[src/rtl/mem_pkg.sv]
// ============================================================================
// Module   : mem_pkg
// Brief    : Shared memory-stage op encodings, exception codes and predicates.
// Revision : 1.0
// ============================================================================
`default_nettype none

package mem_pkg;

  typedef enum logic [2:0] {
    OP_LW  = 3'b000,
    OP_LH  = 3'b001,
    OP_LHU = 3'b010,
    OP_LB  = 3'b011,
    OP_LBU = 3'b100,
    OP_SW  = 3'b101,
    OP_SH  = 3'b110,
    OP_SB  = 3'b111
  } mem_op_e;

  localparam logic [4:0] EXC_ADEL = 5'd4;
  localparam logic [4:0] EXC_ADES = 5'd5;

  function automatic logic is_store(input logic [2:0] op);
    return (op >= OP_SW);
  endfunction

  function automatic logic is_load(input logic [2:0] op);
    return !is_store(op);
  endfunction

  function automatic logic is_misaligned(input logic [2:0] op, input logic [1:0] b);
    case (op)
      OP_LW, OP_SW:         return (b != 2'b00);
      OP_LH, OP_LHU, OP_SH: return b[0];
      default:              return 1'b0;
    endcase
  endfunction

  // Offset with the alignment bits masked off by access size.
  function automatic logic [1:0] align_offset(input logic [2:0] op, input logic [1:0] b);
    case (op)
      OP_LW, OP_SW:         return 2'b00;
      OP_LH, OP_LHU, OP_SH: return {b[1], 1'b0};
      default:              return b;
    endcase
  endfunction

endpackage

`default_nettype wire

[src/rtl/load_ext.sv]
// ============================================================================
// Module   : load_ext
// Brief    : Combinational load lane select and sign/zero extension.
// Revision : 1.0
// ============================================================================
`default_nettype none

module load_ext
  import mem_pkg::*;
(
  input  logic [2:0]  op,
  input  logic [1:0]  offset,
  input  logic [31:0] word,
  output logic [31:0] data
);

  logic [7:0]  w_byte;
  logic [15:0] w_half;

  always_comb begin
    w_byte = word[{offset, 3'b000} +: 8];
    w_half = offset[1] ? word[31:16] : word[15:0];
    case (op)
      OP_LW:   data = word;
      OP_LH:   data = {{16{w_half[15]}}, w_half};
      OP_LHU:  data = {16'h0000, w_half};
      OP_LB:   data = {{24{w_byte[7]}}, w_byte};
      OP_LBU:  data = {24'h000000, w_byte};
      default: data = 32'h0000_0000;
    endcase
  end

endmodule

`default_nettype wire

[src/rtl/mem_stage_ctrl.sv]
// ============================================================================
// Module   : mem_stage_ctrl
// Brief    : MEM-stage controller: EX/MEM + MEM/WB registers, data-memory
//            drive, load extension. Optional MEM_ALIGN_CHECK_EN enables
//            misalignment detection, suppression and mem_exc reporting.
// Revision : 1.0
// ============================================================================
`default_nettype none

module mem_stage_ctrl
  import mem_pkg::*;
#(
  parameter int DM_AW = 11
) (
  input  logic             clk,
  input  logic             reset_n,
  input  logic             ex_valid,
  input  logic [2:0]       ex_op,
  input  logic [31:0]      ex_addr,
  input  logic [31:0]      ex_wdata,
  input  logic [4:0]       ex_rd,
  input  logic             mem_stall,
  input  logic             mem_flush,
  output logic [DM_AW-1:0] dm_a,
  output logic [3:0]       dm_be,
  output logic [31:0]      dm_wd,
  output logic             dm_we,
  input  logic [31:0]      dm_rd,
  output logic             wb_valid,
  output logic [4:0]       wb_rd,
  output logic [31:0]      wb_wdata,
  output logic             mem_exc,
  output logic [4:0]       mem_exc_code
);

  logic             r_valid;
  logic [2:0]       r_op;
  logic [DM_AW+1:0] r_addr;
  logic [31:0]      r_wdata;
  logic [4:0]       r_rd;
  logic             r_wr_done;

  logic [1:0]       w_b;
  logic             w_mis;
  logic [31:0]      w_ext;
  logic             w_unused;

  assign w_unused = &{1'b0, ex_addr[31:DM_AW+2]};

`ifdef MEM_ALIGN_CHECK_EN
  logic w_ex_mis;

  assign w_mis    = is_misaligned(r_op, r_addr[1:0]);
  assign w_b      = r_addr[1:0];
  assign w_ex_mis = is_misaligned(ex_op, ex_addr[1:0]);

  // Raised at capture so the pulse lands on the first MEM cycle only.
  always_ff @(posedge clk or negedge reset_n) begin
    if (!reset_n) begin
      mem_exc      <= 1'b0;
      mem_exc_code <= 5'd0;
    end else if (!mem_flush && !mem_stall && ex_valid && w_ex_mis) begin
      mem_exc      <= 1'b1;
      mem_exc_code <= is_store(ex_op) ? EXC_ADES : EXC_ADEL;
    end else begin
      mem_exc      <= 1'b0;
      mem_exc_code <= 5'd0;
    end
  end
`else
  assign w_mis        = 1'b0;
  assign w_b          = align_offset(r_op, r_addr[1:0]);
  assign mem_exc      = 1'b0;
  assign mem_exc_code = 5'd0;
`endif

  always_ff @(posedge clk or negedge reset_n) begin
    if (!reset_n) begin
      r_valid   <= 1'b0;
      r_op      <= 3'b000;
      r_addr    <= '0;
      r_wdata   <= 32'h0000_0000;
      r_rd      <= 5'd0;
      r_wr_done <= 1'b0;
    end else if (mem_flush) begin
      r_valid   <= 1'b0;
      r_wr_done <= 1'b0;
    end else if (!mem_stall) begin
      r_valid   <= ex_valid;
      r_op      <= ex_op;
      r_addr    <= ex_addr[DM_AW+1:0];
      r_wdata   <= ex_wdata;
      r_rd      <= ex_rd;
      r_wr_done <= 1'b0;
    end else if (dm_we) begin
      // Held store already committed; block re-writes for the rest of the stall.
      r_wr_done <= 1'b1;
    end
  end

  assign dm_a  = r_addr[DM_AW+1:2];
  assign dm_we = r_valid && is_store(r_op) && !w_mis && !r_wr_done;

  always_comb begin
    dm_be = 4'b0000;
    if (r_valid && !w_mis) begin
      case (r_op)
        OP_SW:   dm_be = 4'b1111;
        OP_SH:   dm_be = w_b[1] ? 4'b1100 : 4'b0011;
        OP_SB:   dm_be = 4'b0001 << w_b;
        default: dm_be = 4'b0000;
      endcase
    end
  end

  always_comb begin
    case (r_op)
      OP_SH:   dm_wd = {2{r_wdata[15:0]}};
      OP_SB:   dm_wd = {4{r_wdata[7:0]}};
      default: dm_wd = r_wdata;
    endcase
  end

  load_ext u_load_ext (
    .op     (r_op),
    .offset (w_b),
    .word   (dm_rd),
    .data   (w_ext)
  );

  always_ff @(posedge clk or negedge reset_n) begin
    if (!reset_n) begin
      wb_valid <= 1'b0;
      wb_rd    <= 5'd0;
      wb_wdata <= 32'h0000_0000;
    end else if (mem_stall) begin
      wb_valid <= 1'b0;
    end else begin
      wb_valid <= r_valid && is_load(r_op) && !w_mis;
      wb_rd    <= r_rd;
      wb_wdata <= w_ext;
    end
  end

endmodule

`default_nettype wire

[config.mk]
export PLATFORM = ihp-sg13g2
export DESIGN_NAME = mem_stage_ctrl
export DESIGN_NICKNAME = d
export VERILOG_FILES = /design/src/rtl/mem_pkg.sv /design/src/rtl/load_ext.sv /design/src/rtl/mem_stage_ctrl.sv
export SDC_FILE = /design/constraint.sdc
export NUM_CORES = 1
export LEC_CHECK = 0
export BUFFER_PORTS_ARGS = -buffer_cell sg13g2_buf_2
export CAP_MARGIN = 20
export CORE_MARGIN = 25
export CORE_UTILIZATION = 35
export CTS_CLUSTER_SIZE = 6
export DETAILED_ROUTE_END_ITERATION = 7
export SLEW_MARGIN = 20
export SYNTH_ARGS = -nofsm -noshare
export SYNTH_HDL_FRONTEND = slang
export SYNTH_SLANG_ARGS = --single-unit
[constraint.sdc]
create_clock -name clk -period 1.64 [get_ports clk]
set_input_delay 0.082 -clock clk [delete_from_list [all_inputs] [get_ports clk]]
set_output_delay 0.082 -clock clk [all_outputs]
set_load 0.02 [all_outputs]
; ---- Word-level counts from Yosys, hierarchy flattened
; Index checks and enable logic that the tools add are counted.
; Widths: inputs -> output; s select.
[totals]
ff_bits = 93
latchBits = 0
ramBits = 0
rom_bits = 0
inputBits = 109
out_inout_bits = 92
word_cells = 45
n_memories = 0
[op_classes]
addsub = 0
n_mul = 0
div = 0
n_lt_le_gt_ge = 1
n_eq_ne = 9
shift = 2
muxes = 13
bitwise = 2
n_reduce_logical = 9
[ops]
columns = cell, n
row1 = $pmux 32 s5, 1
row2 = $pmux 32 s2, 1
row3 = $shiftx 32x6->8, 1
row4 = $mux 16, 1
row5 = $eq 3x3->1 const B, 4
row6 = $pmux 4 s3, 1
row7 = $mux 4, 2
row8 = $eq 3x2->1 const B, 2
row9 = $mux 1, 6
row10 = $pmux 2 s2, 1
row11 = $shl 1x2->4 const A, 1
row12 = $eq 3x1->1 const B, 1
row13 = $ge 3x3->1 const B, 1
row14 = $logic_and 1x1->1, 3
row15 = $logic_not 3->1, 1
row16 = $ne 3x1->1 const B, 1
row17 = $reduce_or 3->1, 1
row18 = $logic_not 1->1, 2
row19 = $ne 2x1->1 const B, 1
row20 = $not 1->1, 2
row21 = $reduce_and 2->1, 1
row22 = $reduce_or 2->1, 1

; ---- Depth between registers and ports, before layout
[logic_depth]
depth_word = 6
ltp_mapped = 8
ltp_nobuf = 5

; ---- Modules after synthesis
; From an unflattened synthesis, not the netlist that was laid out.
[unflattened]
hier_cells = 472
hier_area_um2 = 9344.1
[modules_own_cells]
columns = module, n_inst, cells_each, area_per_inst_um2, seq_area_each_um2
row1 = mem_stage_ctrl, 1, 306, 7616.9, 4556.0
row2 = load_ext, 1, 166, 1727.2, 0.0

; ---- Worst setup path before layout
; Ideal clock, no wire load.
[synth_path]
kind = register -> register
from = register r_op[2]
to = register wb_wdata[23]
setup_ps = 131
t_arrival_ps = 1092
required_time_ps = 1509
setup_slack_ps = 417
stages_incl_launch_ff = 8
path_buffers = 2
synth_period_minus_slack_ps = 1223
cell_sequence = dfrbpq_1 > buf_8 > xnor2_1 > mux2_2 > a21oi_2 > nor4_2 > buf_8 > a22oi_1
[synth_between]
elab_chain_cells = 5
word_cells_on_any_way = 13
cone_classes = 6 x eq/ne / 1 x shift / 3 x mux / 3 x reduce/logical
[synth_lines]
columns = element, line
row1 = "start, declared", mem_stage_ctrl.sv:37  ; logic [2:0] r_op;
row2 = "start signal, assigned", mem_stage_ctrl.sv:90  ; r_op <= ex_op;
row3 = $eq 3x3->1 (tied with other cells), mem_pkg.sv:42  ; case (op)
row4 = $reduce_or 3->1 / $reduce_or 2->1 (equally long branches), mem_pkg.sv:42
row5 = $pmux 2 s2, mem_pkg.sv:42
row6 = $shiftx 32x6->8 / $mux 16 (equally long branches), "load_ext.sv:21, load_ext.sv:22"
row7 = $pmux 32 s5 (*), load_ext.sv:23  ; case (op)
row8 = "end signal, assigned", mem_stage_ctrl.sv:141  ; wb_wdata <= w_ext;
row9 = "end, declared", mem_stage_ctrl.sv:31  ; output logic [31:0] wb_wdata,
; Mark *: on every way between the ends. The rest lies on a longest branch, timed or not.
; A chain may end at the register's enable or synchronous reset.

; ---- Final worst setup path
[layout_path]
from = register r_op[1]
to = output port dm_wd[24]
[layout_between]
elab_chain_cells = 2
word_cells_on_any_way = 3
cone_classes = 2 x eq/ne / 1 x mux
[layout_lines]
columns = element, line
row1 = $eq 3x3->1, mem_stage_ctrl.sv:117  ; case (r_op)
row2 = $pmux 32 s2 (*), mem_stage_ctrl.sv:117
row3 = "end, declared", mem_stage_ctrl.sv:26  ; output logic [31:0] dm_wd,
; Marks and branches as above.

==> impl_metrics.py <==
metrics = {
    "finish": {
        "fillers": 1295,
        "stdcell_area_mm2": 0.0120,
        "nNetsFinal": 850,
        "finish.utilization_pct": 51.2,
        "area_growth_pct": 41.0,
        "drive_above_1_share_pct": 27.6,
        "diodes": 0,
        "layout.cells.non_filler": 742,
    },
    "global_routing": {
        "antenna_found_initial": 0,
        "grt_use_total_pct": 7.22,
        "grt_pass1_wl_um": 33800,
        "first_global_vias": 4561,
        "grt_max_degree": 17,
        "overflow": 0,
    },
    "worst_setup_path": {
        "max_stage_delay_ns": 0.23,
        "worstPathMaxFanout": 7,
        "required_ns": 1.56,
        "critPathCaptureType": "output pin",
        "critPathBufInv": 3,
        "critPathTopFamily": "buffers and inverters",
        "cp_slowest_cell": "dfrbpq_1",
        "crit_path_start_kind": "register",
        "criticalPathCategory": "register to output pin",
        "path_common_cell": "buf_1",
        "worstPathCellList": "buf_1 > nand2_2 > buf_1 > o21ai_1 > buf_2",
        "critPathArrivalTime_ns": 1.34,
    },
    "sta": {
        "finalSetupViolations": 0,
        "finalSetupTns_ns": 0,
        "fmax_mhz": 702,
        "slew_viol_final": 0,
        "min_period_over_period_pct": 86.8,
        "worstMarginPinSlew_ns": 0.333,
        "rsz0062_at_grt": "false",
        "slew_headroom_pct": 86.7,
        "fin_skew_ns": 0.00245,
        "drv_fanout": 1,
        "finalHoldViolCount": 0,
        "fin_crit_ns": 1.42,
    },
    "logic_synthesis": {
        "synth.area.mux_share_pct": 15.7,
        "yosys_warnings": 1,
        "syn_avg_cell_area_um2": 18.1,
        "ys_ff_latch": 93,
        "yosys.area_share.xor_xnor_pct": 0.170,
        "seq_area_frac_synth_pct": 53.3,
        "synth_comb_area_leader": "multiplexers",
        "syn_area_mm2": 0.00854,
        "synth_cell_types": 29,
        "synth_simple_gate_area_share_pct": 9.45,
        "synth_compound_area_share_pct": 12.7,
        "netlist_instances": 473,
    },
    "pwr": {
        "clkPwrFrac_pct": 30.0,
        "switching_share_pct": 21.8,
        "power_mw": 7.12,
        "powerDensity_mw_per_mm2": 591,
        "intPower_mw": 5.57,
        "p_sw_mw": 1.55,
        "combPwrFrac_pct": 19.3,
        "p_leak_nw": 820,
        "ir_drop_mv": 7.28,
        "p_seq_share_pct": 50.7,
    },
    "clocking": {
        "cts_root_buf": "buf_8",
        "tritoncts": "built",
        "path_clk_slew_ns": 0.03,
        "cts_max_path_buffers": 2,
        "cts_sinks": 93,
        "cts_buffers": 17,
        "clock_latency_ns": 0.30,
        "h-tree-depth": 4,
    },
    "placement": {
        "gp_congestion": 0.599,
        "port_buffers": 175,
        "hpwl_um": 18000,
        "place_area_mm2": 0.0101,
        "place_inst": 646,
    },
    "status": {
        "violations": "fanout limit",
        "outcome": "finished with violations",
    },
    "drt": {
        "routed_wl_um": 23100,
        "wl_per_cell_um": 31.1,
        "dr.pass1.iters": 4,
        "drc": 0,
        "antenna_left": 0,
        "drt_iter0_drc": 212,
        "vias": 4208,
        "via_per_inst": 5.67,
    },
    "die": {
        "nWellTaps": 0,
        "rows": 40,
        "die_w_um": 206,
        "die-height_um": 206,
        "dieArea_mm2": 0.0425,
        "ios": 201,
        "design.core.area_mm2": 0.0235,
        "start_util_pct": 36.3,
    },
    "run": {
        "maxCapViolCount": 0,
    },
    "worst_hold_path": {
        "worst_hold_path_type": "input pin to register",
    },
}
-- power groups by stage --
stage	logic [mW]	clock network (mW)	registers, mW
after global routing	1.49	2.26	3.64
after global placement	1.25	0	3.63
after detailed placement	1.26	0	3.63
after floorplan	0.703	0	3.67
after CTS	1.38	2.18	3.62
final	1.38	2.13	3.61
-- cells by family (layout without fill, tap and decap cells) --
| group | after synthesis | in the layout |
|---|---|---|
| DFF | 93 | 93 |
| buffers and inverters | 101 | 365 |
| and+or+nand+nor | 96 | 96 |
| muxes | 74 | 74 |
| xor gates and xnor gates | 1 | 1 |
| AOI/OAI and AO/OA | 107 | 107 |
| other | 1 | 6 |
-- area by class of cell --
| cell class | instances | area, um^2 | area share [%] |
|---|---|---|---|
| Sequential cell | 93 | 4560 | 37.8 |
| Clock inverter | 3 | 16.3 | 0.136 |
| Tie cell | 6 | 43.5 | 0.362 |
| Timing Repair Buffer | 306 | 3210 | 26.7 |
| Clock buffer | 17 | 749 | 6.22 |
| Multi-Input combinational cell | 278 | 3260 | 27.0 |
| Inverter | 39 | 212 | 1.76 |
-- cells in the final DEF (no fill, tap or decap), drive strengths merged, types with 5 or more instances in the layout --
cell type and n:
tielo 6, a221oi 6, o21ai 31, nor2 9, buf 250, nand2b 7, nand2 43, a22oi 30
nand3 6, dlygate4sd3 73, and2 14, a21o 5, dfrbpq 93, mux2 74, nor3 6, a21oi 35
inv 42
-- sequential cells by signal, summed over array words and instances, names as in the netlist --
name	cells
r_rd	5
wb_wdata	32
r_addr	13
r_wdata	32
wb_rd	5
r_op	3
wb_valid	1
r_wr_done	1
r_valid	1
-- what timing repair did --
item / CTS / global route
setup endpoints to repair: 0 / 2
endpoints found under the hold margin: 73 / 0
hold buffers: 73 / 0
resized for setup: 0 / 1
setup buffers: 0 / 3
-- through the flow --
| stage | hold WS [ns] | setup WS [ns] |
|---|---|---|
| finish | 0.0435 | 0.216 |
| global route | 0.0335 | 0.0989 |
| CTS | 0.0213 | 0.0834 |
| detailed placement | 0.213 | 0.279 |
| global placement | 0.213 | 0.332 |
| floorplan | 0.135 | 0.417 |
-- final timing paths --
path | to | depth (start not counted) | slack (ns) | startpoint
max | dm_wd[24] | 5 | 0.22 | r_op[1]$_DFFE_PN0P_
min | wb_wdata[2]$_DFFE_PN0N_ | 3 | 0.04 | dm_rd[2]
max reg2reg | wb_wdata[29]$_DFFE_PN0N_ | 7 | 0.25 | r_op[1]$_DFFE_PN0P_
min reg2reg | wb_wdata[3]$_DFFE_PN0N_ | 2 | 0.29 | wb_wdata[3]$_DFFE_PN0N_
max in group asynchronous | wb_wdata[8]$_DFFE_PN0N_ | 3 | 1.06 | reset_n
min in group asynchronous | r_wdata[19]$_DFFE_PN0P_ | 1 | 0.05 | reset_n
-- routing by layer --
layer   global-route usage [%]  vias to the layer above  wire length, um
Metal5                       0                        -                0
Metal4                  0.0728                        0              470
Metal3                    12.8                       96            11500
Metal2                    16.3                     1914            11100
Metal1                       -                     2198                -
-- cells in the mapped netlist --
cell	count	area (um^2)
nor2_1	8	58.1
tielo	1	7.26
mux2_1	73	1320
nor4_1	2	21.8
nand3_1	6	54.4
or2_1	2	18.1
nor2b_1	4	36.3
a21o_1	5	63.5
nor3_2	1	16.3
buf_1	53	385
mux2_2	1	20.0
nand4_1	2	21.8
buf_4	1	14.5
dfrbpq_1	93	4560
nand2_1	43	312
o21ai_1	31	281
buf_8	3	70.8
a22oi_1	30	325
nand2b_1	7	63.5
a221oi_1	6	87.1
a21oi_1	33	299
nor4_2	1	21.8
inv_1	39	212
and2_1	14	127
a21oi_2	2	29.0
nor2_2	1	10.9
buf_2	5	45.4
nor3_1	5	45.4
xnor2_1	1	14.5
-- tightest hold or removal path, stage by stage --
cell	delay [ns]
buf_2	0.05
a221oi_1	0.07
o21ai_1	0.07
Note: power is estimated with default switching activity, not from simulation.
